==> src/rtl/apb_sat_counter.sv <==
// Saturating up-counter with synchronous clear; clear beats a same-edge increment.
module apb_sat_counter #(
    parameter int W = 16
) (
    input  logic         clk,
    input  logic         rst,
    input  logic         inc,
    input  logic         clr,
    output logic [W-1:0] cnt
);

    logic [W-1:0] cnt_q;
    logic [W-1:0] cnt_d;

    always_comb begin
        cnt_d = cnt_q;
        if (clr) begin
            cnt_d = '0;
        end else if (inc && (cnt_q != {W{1'b1}})) begin
            cnt_d = cnt_q + 1'b1;
        end
    end

    always_ff @(posedge clk) begin
        if (rst) cnt_q <= '0;
        else     cnt_q <= cnt_d;
    end

    assign cnt = cnt_q;

endmodule

==> config.mk <==
export PLATFORM = ihp-sg13g2
export DESIGN_NAME = apb_sat_counter
export DESIGN_NICKNAME = d
export VERILOG_FILES = /design/src/rtl/apb_sat_counter.sv
export SDC_FILE = /design/constraint.sdc
export NUM_CORES = 1
export LEC_CHECK = 0
export ABC_AREA = 0
export BUFFER_PORTS_ARGS = -buffer_cell sg13g2_buf_4
export CORE_AREA = 30 30 93 96
export DETAILED_ROUTE_END_ITERATION = 7
export DIE_AREA = 0 0 123 126
export PLACE_DENSITY = 0.72
export SETUP_SLACK_MARGIN = 0.02
export SLEW_MARGIN = 20
export SYNTH_ARGS = -nofsm -noshare
export SYNTH_HDL_FRONTEND = slang
export SYNTH_SLANG_ARGS = --single-unit
==> constraint.sdc <==
create_clock -name clk -period 2.6 [get_ports clk]
set_clock_uncertainty 0.2 [all_clocks]
set_input_delay 0.78 -clock clk [delete_from_list [all_inputs] [get_ports clk]]
set_output_delay 0.78 -clock clk [all_outputs]
set_load 0.005 [all_outputs]
==> ihp-sg13g2_excerpts/config.mk <==
# From ihp-sg13g2/config.mk (excerpt)
# The design's config.mk overrides what is set with ?=.
export DONT_USE_CELLS += \
sg13g2_lgcp_1 \
sg13g2_sighold \
sg13g2_slgcp_1 \
sg13g2_dfrbp_2
export MIN_ROUTING_LAYER    ?= Metal2
export MAX_ROUTING_LAYER    ?= Metal5
==> ihp-sg13g2_excerpts/tech.lef <==
# From ihp-sg13g2/lef/sg13g2_tech.lef (excerpt)
LAYER Metal2
  TYPE ROUTING ;
  DIRECTION VERTICAL ;
  PITCH 0.48 ;
  WIDTH 0.20 ;
END Metal2
LAYER Metal3
  TYPE ROUTING ;
  DIRECTION HORIZONTAL ;
  PITCH 0.42 ;
  WIDTH 0.20 ;
END Metal3
LAYER Metal4
  TYPE ROUTING ;
  DIRECTION VERTICAL ;
  PITCH 0.48 ;
  WIDTH 0.20 ;
END Metal4
LAYER Metal5
  TYPE ROUTING ;
  DIRECTION HORIZONTAL ;
  PITCH 0.42 ;
  WIDTH 0.20 ;
END Metal5
# From ihp-sg13g2/lef/sg13g2_stdcell.lef (excerpt)
SITE CoreSite
  CLASS CORE ;
  SIZE 0.48 BY 3.78 ;
END CoreSite
==> ihp-sg13g2_excerpts/setRC.tcl <==
# From ihp-sg13g2/setRC.tcl (excerpt)
# kohm/um and pF/um, for estimates until the routed wires are extracted.
set_layer_rc -layer Metal2 -resistance 2.53519E-03 -capacitance 1.69121E-04
set_layer_rc -layer Metal3 -resistance 1.54329E-03 -capacitance 1.82832E-04
set_layer_rc -layer Metal4 -resistance 6.31424E-04 -capacitance 1.66454E-04
set_layer_rc -layer Metal5 -resistance 6.84051E-04 -capacitance 8.57431E-05
set_wire_rc -signal -resistance 2.07259E-03 -capacitance 1.73072E-04
set_wire_rc -clock -resistance 2.48603E-03 -capacitance 1.44812E-04
==> ihp-sg13g2_excerpts/cells.lib <==
/* Excerpt of the cell library that the flow read, with its values unchanged. Cells: for some kinds
   of gate, the type with the most instances after synthesis of the first run. Some cells of the
   worst setup path after synthesis of the first run are included. Delay tables are given for some
   arcs of that path, cut to the rows and columns near its slews and loads. Other cells, attributes
   and tables are omitted. */
/* ihp-sg13g2/lib/sg13g2_stdcell_typ_1p20V_25C.lib */
library (sg13g2_stdcell_typ_1p20V_25C) {
  delay_model : table_lookup;
  capacitive_load_unit (1,pf);
  leakage_power_unit : "1pW";
  time_unit : "1ns";
  voltage_unit : "1V";
  input_threshold_pct_fall : 50;
  input_threshold_pct_rise : 50;
  nom_temperature : 25;
  nom_voltage : 1.2;
  output_threshold_pct_fall : 50;
  output_threshold_pct_rise : 50;
  slew_lower_threshold_pct_fall : 20;
  slew_lower_threshold_pct_rise : 20;
  slew_upper_threshold_pct_fall : 80;
  slew_upper_threshold_pct_rise : 80;
  operating_conditions (sg13g2_stdcell_typ_1p20V_25C) {
    process : 1;
    temperature : 25;
    voltage : 1.2;
  }
  lu_table_template (TIMING_DELAY_7x7ds1) {
    variable_1 : input_net_transition;
    variable_2 : total_output_net_capacitance;
  }
  cell (sg13g2_a21oi_1) {
    area : 9.072;
    cell_leakage_power : 114.477;
    pin (Y) {
      direction : "output";
      function : "!((A1*A2)+B1)";
      timing () {
        related_pin : "A2";
        timing_sense : negative_unate;
        timing_type : combinational;
        cell_rise (TIMING_DELAY_7x7ds1) {
          index_1 ("0.0186, 0.0966");
          index_2 ("0.001, 0.0234");
          values ( \
            "0.0549455, 0.186451", \
            "0.0831245, 0.219637" \
          );
        }
      }
    }
    pin (A1) {
      direction : "input";
      capacitance : 0.00301392;
    }
    pin (A2) {
      direction : "input";
      capacitance : 0.00304949;
    }
    pin (B1) {
      direction : "input";
      capacitance : 0.00287829;
    }
  }
  cell (sg13g2_dfrbpq_1) {
    area : 48.9888;
    cell_leakage_power : 510.516;
    pin (Q) {
      direction : "output";
      function : "IQ";
    }
    pin (CLK) {
      direction : "input";
      capacitance : 0.00276968;
    }
    pin (D) {
      direction : "input";
      capacitance : 0.00141962;
    }
    pin (RESET_B) {
      direction : "input";
      capacitance : 0.00508666;
    }
    ff (IQ,IQN) {
      clear : "RESET_B'";
      clocked_on : "CLK";
      next_state : "D";
    }
  }
  cell (sg13g2_nand3_1) {
    area : 9.072;
    pin (Y) {
      direction : "output";
      function : "!(A*B*C)";
      timing () {
        related_pin : "C";
        timing_sense : negative_unate;
        timing_type : combinational;
        cell_fall (TIMING_DELAY_7x7ds1) {
          index_1 ("0.0186, 0.0966, 0.174");
          index_2 ("0.001, 0.0234, 0.039");
          values ( \
            "0.0571511, 0.192513, 0.285443", \
            "0.0828929, 0.223763, 0.317191", \
            "0.099889, 0.250183, 0.344842" \
          );
        }
      }
    }
    pin (A) {
      direction : "input";
      capacitance : 0.00287977;
    }
    pin (B) {
      direction : "input";
      capacitance : 0.00300949;
    }
    pin (C) {
      direction : "input";
      capacitance : 0.00297917;
    }
  }
  cell (sg13g2_nor2_1) {
    area : 7.2576;
    cell_leakage_power : 82.9235;
    pin (Y) {
      direction : "output";
      function : "!(A+B)";
    }
    pin (A) {
      direction : "input";
      capacitance : 0.00304068;
    }
    pin (B) {
      direction : "input";
      capacitance : 0.00291906;
    }
  }
  cell (sg13g2_o21ai_1) {
    area : 9.072;
    cell_leakage_power : 126.64;
    pin (Y) {
      direction : "output";
      function : "!((A1+A2)*B1)";
    }
    pin (A1) {
      direction : "input";
      capacitance : 0.00337155;
    }
    pin (A2) {
      direction : "input";
      capacitance : 0.0033406;
    }
    pin (B1) {
      direction : "input";
      capacitance : 0.00320963;
    }
  }
  cell (sg13g2_or3_1) {
    area : 12.7008;
    pin (X) {
      direction : "output";
      function : "(A+B+C)";
      timing () {
        related_pin : "B";
        timing_sense : positive_unate;
        timing_type : combinational;
        cell_fall (TIMING_DELAY_7x7ds1) {
          index_1 ("0.0186, 0.0966, 0.174");
          index_2 ("0.001, 0.0234, 0.039");
          values ( \
            "0.128107, 0.203094, 0.240933", \
            "0.156272, 0.231527, 0.269774", \
            "0.177169, 0.254006, 0.292505" \
          );
        }
      }
    }
    pin (A) {
      direction : "input";
      capacitance : 0.00259423;
    }
    pin (B) {
      direction : "input";
      capacitance : 0.00252763;
    }
    pin (C) {
      direction : "input";
      capacitance : 0.00240308;
    }
  }
  cell (sg13g2_or4_1) {
    area : 14.5152;
    pin (X) {
      direction : "output";
      function : "(A+B+C+D)";
      timing () {
        related_pin : "B";
        timing_sense : positive_unate;
        timing_type : combinational;
        cell_fall (TIMING_DELAY_7x7ds1) {
          index_1 ("0.0186, 0.0966, 0.174, 0.3294");
          index_2 ("0.001, 0.0234, 0.039");
          values ( \
            "0.181325, 0.268258, 0.309495", \
            "0.207851, 0.294941, 0.336359", \
            "0.227657, 0.315357, 0.35701", \
            "0.258387, 0.349032, 0.391333" \
          );
        }
      }
    }
    pin (A) {
      direction : "input";
      capacitance : 0.00258785;
    }
    pin (B) {
      direction : "input";
      capacitance : 0.00249715;
    }
    pin (C) {
      direction : "input";
      capacitance : 0.00246439;
    }
    pin (D) {
      direction : "input";
      capacitance : 0.00238229;
    }
  }
}
* After elaboration in Yosys (flattened, before gate mapping)
Cells that the tools add are included.
Cells by class: add/subtract/negate cells 1, eq/ne operators 1, reduce and logical (&&, ||, !) cells 2
Operators with widths (count):
- $add 16x1->16 const B | 1
- $ne 16x16->1 const B | 1
- $reduce_or 2->1 | 1
- $logic_and 1x1->1 | 1
Word-level totals: register bits 16, bits of input ports 4, output and inout port bits 16, logic and storage cells 5

* Logic depth before layout (Yosys ltp)
Gate-level depths: netlist of the first run.
depth in word-level cells 2, depth in mapped cells 4, mapped depth without buffers 4

* Worst setup path before layout of the first run
Ideal clock, no wire load.
kind in2reg, from in inc, to reg cnt_q[12] (netlist: cnt[12]), library setup time 0.126 ns, data arrival time 1.377 ns, setup slack 0.897 ns, stages on the path 4, path buffers 0, path through nand3_1 or4_1 or3_1 a21oi_1
On the way: longest elaborated chain between the ends 1
RTL lines:
- start: declaration | RTL line 7 | input logic inc,
- $logic_and 1x1->1 | RTL line 19 | end else if (inc && (cnt_q != {W{1'b1}})) begin
- end signal: assignment | RTL line 26 | else cnt_q <= cnt_d;
- end: declaration | RTL line 12 | logic [W-1:0] cnt_q;
Every way passes these cells. A chain may end at the register's enable or synchronous reset.

* Worst setup path in the final report of the first run
Same ends and word-level chain as after synthesis.

* Cells and area after synthesis of the first run, for the excerpt's cell types
Instances and area:
- dfrbpq_1 | count 16, area of all instances 783.8 sq um
- nor2_1 | count 13, area of all instances 94.3 sq um
- o21ai_1 | count 11, area of all instances 99.8 sq um
- a21oi_1 | count 9, area of all instances 81.6 sq um
- or3_1 | count 3, area of all instances 38.1 sq um
- or4_1 | count 2, area of all instances 29.0 sq um
- nand3_1 | count 2, area of all instances 18.1 sq um
- other types (16) | count 37, area of all instances 388.3 sq um
- all cells | count 93, area of all instances 1533.2 sq um

* Worst setup path after synthesis of the first run, arc by arc
Ideal clock, no wire load.
Launch: kind in2reg, input arrival 0.7800 ns
Arcs:
- nand3_1 | arc C -> Y, edge in and out rise -> fall, input slew 0.0000 ns, fanout 4, load 0.0144 pF, cell delay 0.1312 ns
- or4_1 | arc B -> X, edge in and out fall -> fall, input slew 0.1481 ns, fanout 3, load 0.0087 pF, cell delay 0.2511 ns
- or3_1 | arc B -> X, edge in and out fall -> fall, input slew 0.0633 ns, fanout 1, load 0.0030 pF, cell delay 0.1510 ns
- a21oi_1 | arc A2 -> Y, edge in and out fall -> rise, input slew 0.0346 ns, fanout 1, load 0.0014 pF, cell delay 0.0631 ns
End of the path: data arrival time 1.3765 ns, data required time 2.2737 ns, setup slack 0.8972 ns

==> impl_metrics.csv, run 1 <==
group,metric,value,unit
status,status,"complete, no violations",
clock_tree,cts_root_buf,"buf_2",
synth,synth_comb_area_leader,"simple AND/OR/NAND/NOR gates",
worst_setup_path,critPathLaunchType,"input pin",
die,die_w,123,um
pwr,p_int,0.375,mW
synth,synth.avg_cell_area,16.5,sq um
synth,synth_area,1530,sq um
global_routing,gr-total-overflow,0,
placed_design,place.port_buffers,19,
worst_setup_path,rr_endpoint,"cnt[10]",
min_path,hold_start,"cnt[5]",
pwr,seq_power_share,76.8,%
sta,fmax,0.590,GHz
placed_design,placed_area,1920,sq um
min_path,worstHoldEndpoint,"cnt[5]",
placed_design,hpwlAfterDp,2520,um
pwr,power.share.clock,20.7,%
min_path,hp-class,"reg2reg",
pwr,ir_drop,1.75,mV
clock_tree,cts_tree,"done",
die,die_h,126,um
synth,yosysWarnings,1,
clock_tree,htree_levels,2,
global_routing,grt_max_degree,8,
sta,worst-slew-pin-transition,345,ps
layout,drive_above_1_share,20.5,%
sta,drv_slew,0,
sta,finalSetupViolCount,0,
routing,drc,0,
routing,wl,3110,um
layout,diodes,0,
layout,final_cell_area,1960,sq um
worst_setup_path,cp.arrival,1550,ps
global_routing,grt_use_total,2.91,%
pwr,cellLeakagePower,138,nW
synth,synth.distinct_cells,23,
die,start_util,38.2,%
routing,route.vias.total,763,
placed_design,gp_congestion,0.501,
die,nWellTaps,0,
pwr,powerDensity,221,nW/um^2
worst_setup_path,critical_path_required,2450,ps
placed_design,preCtsSetupSlack,720,ps
worst_setup_path,rrSetupSlack,1160,ps
sta,final.setup.worst_slack,906,ps
sta,rsz0062_at_grt,"no",
layout,nets,138,
clock_tree,cts_made_buffers,5,
worst_setup_path,crit_path_end_kind,"flop",
synth,yosys.area_share.simple,31.6,%
die,placementRows,17,
routing,drtIter0Drc,51,
pwr,p_comb_share,2.6,%
layout,largest_register_ffs,16,
clock_tree,clkSinkCount,16,
sta,fin_tns_setup,0,ps
clock_tree,clockBufferDepth,2,
pwr,total_power,0.435,mW
clock_tree,ctsResizeCount,0,
sta,relSlewSlack,86.2,%
clock_tree,cts-hold-fix-buffers,0,
worst_setup_path,crit_path_max_fanout,5,
die,die-area,15500,sq um
min_path,holdPathStages,2,
sta,min_period,1690,ps
layout,layout_common_cells,"buf_4 (19), dfrbpq_1 (16), tiehi (16), nor2_1 (13), o21ai_1 (11)",
layout,mostFrequentLayoutCell,"buf_4",
sta,period_share,65.2,%
synth,synth-seq-area-share,51.1,%
routing,wl_per_cell,23.5,um
pwr,sw_frac_of_total,13.8,%
synth,muxShareOfSynthArea,1.18,%
clock_tree,clkLatencyLatePin,190,ps
clock_tree,cts_setup_buffers,0,
die,top_level_ports,20,
sta,hold_violations,0,
worst_setup_path,r2r_cells,4,
synth,synth-xor-area-share,0,%
global_routing,grt_pass1_vias,728,
sta,drv_fanout,0,
clock_tree,clkTransAtPathRegs,50,ps
global_routing,grt_pass1_wl,4760,um
die,core,4010,sq um
worst_setup_path,crit_type,"in2reg",
worst_setup_path,crit-reg2reg-launch,"cnt[3]",
flow_run,drv_cap,0,
pwr,power_switching,0.0599,mW
routing,via_per_inst,5.78,
global_routing,antenna_found_initial,0,
synth,yosys_register_bits,16,
layout,areaGrowthSynthToFinish,28.0,%
synth,synth_compound_area_share,13.7,%
routing,dr.pass1.iters,4,
synth,syn_inst,93,
routing,drtAntennaViolNets,0,
## synthesized netlist by cell type (all sizes together)
library cell | count | area [sq um]
dfrbpq | 16 | 784
nor2 | 13 | 94.3
o21ai | 11 | 99.8
a21oi | 9 | 81.6
nand4 | 6 | 65.3
nand2 | 5 | 36.3
nor3 | 5 | 45.4
inv | 4 | 21.8
nor2b | 3 | 30.8
or3 | 3 | 38.1
a221oi | 2 | 29.0
and3 | 2 | 25.4
nand3 | 2 | 18.1
nand3b | 2 | 25.4
nor4 | 2 | 43.5
or4 | 2 | 29.0
and4 | 1 | 14.5
buf | 1 | 7.26
mux2 | 1 | 18.1
nand2b | 1 | 9.07
or2 | 1 | 9.07
tiehi | 1 | 7.26
## worst max path at each step
stage / start / end / slack [ps] / depth (start not counted)
after global routing: inc / cnt[12] / 870 / 5
after floorplan: inc / cnt[12] / 900 / 4
after detailed placement: inc / cnt[12] / 720 / 5
final: inc / cnt[12] / 910 / 5
after CTS: inc / cnt[12] / 910 / 5
after global placement: inc / cnt[10] / 730 / 5
## cell type report
type	count	area [sq um]
fill	229	2050
tie	16	116
multi-input combinational	71	713
inverter	4	21.8
sequential	16	784
timing repair buffer	20	283
clock buffer	5	45.4
## per-stage QoR
step / hold WS (ps) / utilization [%] / cells
2_1_floorplan: 90.6 / - / 108
3_3_place_gp: 113 / 47.8 / 127
3_5_place_dp: 121 / 47.8 / 127
4_1_cts: 138 / 49.0 / 132
5_1_grt: 151 / 49.0 / 132
6_report: 131 / 49.0 / 132
## power groups by stage
stage	registers (mW)	clock network (mW)	logic (mW)
6_report	0.334	0.0899	0.0111
5_1_grt	0.333	0.106	0.0124
4_1_cts	0.333	0.0946	0.0109
3_5_place_dp	0.338	0	0.0109
3_3_place_gp	0.338	0	0.0108
2_1_floorplan	0.338	0	0.00546
## layer usage
metal / part of all wire (%) / vias to the layer above / GRT usage, % / wire [um]
Metal3: 42 / 17 / 4.43 / 1300
Metal5: 0 / - / 0 / 0
Metal4: 2.2 / 0 / 0 / 67
Metal1: - / 421 / - / -
Metal2: 56 / 325 / 7.62 / 1740
## worst max-delay path: stages
cell,delay [ps]
buf_4,80
nand3_1,180
or4_1,280
or3_1,160
a21oi_1,80
## cell families (layout without fill, tap and decap cells)
kind of cell           after synthesis  count (layout)
AOI/OAI and AO/OA                   22              22
other                                1              16
buffers and inverters                5              29
DFF                                 16              16
and+or+nand+nor                     48              48
muxes                                1               1
Power figures use the tool's default switching activity.
==> run 2: changes to the inputs <==
==> constraint.sdc (replaced) <==
create_clock -name clk -period 1.6 [get_ports clk]
set_clock_uncertainty 0.2 [all_clocks]
set_input_delay 0.48 -clock clk [delete_from_list [all_inputs] [get_ports clk]]
set_output_delay 0.48 -clock clk [all_outputs]
set_load 0.005 [all_outputs]
==> run 2 against run 1 <==
- cell area is 0.83% higher
- routed wire length decreased by 3.1%
- die area unchanged
- critical path depth fell by 1
- core utilization up 0.41 points
- register-to-register slack lost 970 ps
- clock power rose by 62%
- worst setup slack worse by 710 ps
- sequential share of layout area is 0.33 points lower
- worst hold slack worse by 6.1 ps
- global-route usage barely moved
- sequential cell count stayed put
- critical path type is now reg2reg
- largest power group unchanged
==> impl_metrics.csv, run 2 (synthesis gave the netlist of run 1 again) <==
group,metric,value,unit
clock_tree,clkLatencyLatePin,180,ps
global_routing,gr-total-overflow,0,
placed_design,place.port_buffers,19,
flow_run,drv_cap,0,
layout,diodes,0,
worst_setup_path,crit_type,"reg2reg",
routing,metal2Wirelength,1690,um
clock_tree,clkSinkCount,16,
clock_tree,clkTransAtPathRegs,50,ps
routing,drtIter0Drc,34,
worst_setup_path,crit_path_max_fanout,6,
die,top_level_ports,20,
sta,drv_slew,0,
global_routing,grt_max_degree,8,
die,die_h,126,um
die,die-area,15500,sq um
die,start_util,38.2,%
status,status,"complete, no violations",
layout,drive_above_1_share,20.9,%
worst_setup_path,rr_endpoint,"cnt[10]",
clock_tree,clockBufferDepth,2,
layout,fill_cells,241,
routing,dr_wl_metal4,73,um
sta,finalSetupViolCount,0,
worst_setup_path,cp.arrival,1280,ps
clock_tree,cts_setup_buffers,0,
routing,via_per_inst,5.78,
routing,routed.top_layer,"Metal4",
sta,worst-slew-pin-transition,298,ps
global_routing,antenna_found_initial,0,
clock_tree,cts_tree,"done",
worst_setup_path,critPathLaunchType,"flop",
clock_tree,ctsResizeCount,0,
global_routing,grt_pass1_wl,4830,um
die,core,4010,sq um
layout,multi_input_area,713,sq um
routing,drtAntennaViolNets,0,
global_routing,grt_use_total,2.89,%
pwr,ir_drop,1.63,mV
pwr,powerDensity,357,nW/um^2
layout,layout_common_cells,"buf_4 (19), dfrbpq_1 (16), tiehi (16), nor2_1 (13), o21ai_1 (11)",
clock_tree,cts_made_buffers,5,
clock_tree,cts-hold-fix-buffers,0,
layout,final_cell_area,1980,sq um
min_path,hold_start,"cnt[5]",
routing,wl_per_cell,22.5,um
sta,period_share,88.0,%
routing,drc,0,
layout,mostFrequentLayoutCell,"buf_4",
global_routing,grt_pass1_vias,748,
routing,metal3_wirelength,1250,um
layout,largest_register_ffs,16,
layout,areaGrowthSynthToFinish,29.1,%
worst_setup_path,r2r_cells,4,
clock_tree,cts_root_buf,"buf_2",
placed_design,hpwlAfterDp,2470,um
sta,min_period,1410,ps
worst_setup_path,crit_path_end_kind,"flop",
sta,drv_fanout,0,
min_path,holdPathStages,2,
clock_tree,htree_levels,2,
placed_design,gp_congestion,0.493,
layout,nets,140,
die,nWellTaps,0,
worst_setup_path,rrSetupSlack,190,ps
min_path,hp-class,"reg2reg",
worst_setup_path,crit-reg2reg-launch,"cnt[3]",
die,placementRows,17,
die,die_w,123,um
routing,wl,3010,um
layout,seqCellArea,784,sq um
routing,dr.pass1.iters,4,
worst_setup_path,critical_path_required,1470,ps
sta,fin_tns_setup,0,ps
sta,relSlewSlack,88.1,%
sta,whs,125,ps
pwr,cellLeakagePower,135,nW
sta,fmax,0.710,GHz
sta,rsz0062_at_grt,"no",
min_path,worstHoldEndpoint,"cnt[5]",
sta,hold_violations,0,
routing,route.vias.total,775,
placed_design,placed_area,1930,sq um
==> run 2: stage by stage <==
stage | power (mW) | setup WS [ps] | instances | utilization [%]
after floorplan | 0.558 | 197 | 108 | -
after global placement | 0.568 | 70.2 | 129 | 48.2
after detailed placement | 0.568 | 38.3 | 129 | 48.2
after CTS | 0.714 | 200 | 134 | 49.4
after global routing | 0.731 | 103 | 134 | 49.4
final | 0.707 | 192 | 134 | 49.4
==> run 2: how the worst max path moves through the flow <==
stage / start / endpoint / slack (ps)
after floorplan: inc / cnt[12] / 200
after global placement: inc / cnt[12] / 70
after detailed placement: inc / cnt[10] / 40
after CTS: cnt[3] / cnt[3] / 200
after global routing: cnt[3] / cnt[3] / 100
final: cnt[3] / cnt[10] / 190
==> run 2: final cells by class <==
cell class	count	share of cell area, %
Clock buffer	5	2.29
Inverter	4	1.10
Multi-Input combinational cell	71	36.0
Sequential cell	16	39.6
Tie cell	16	5.87
Timing Repair Buffer	22	15.1
==> run 2: per-layer routing <==
metal,vias up,global-route usage [%]
Metal5,-,0
Metal4,0,0
Metal3,18,4.52
Metal2,337,7.41
Metal1,420,-
==> run 2: critical path, cell delays in order, from the launching register on <==
cell and delay (ps):
dfrbpq_1 240, nand4_1 300, nor3_1 210, nor2b_2 170, mux2_1 170
==> run 2: power breakdown <==
group	switching [mW]	internal, mW	total, mW
logic	0.0116	0.00694	0.0185
registers	0.00151	0.540	0.542
clock network	0.0845	0.0617	0.146
total	0.0976	0.609	0.707
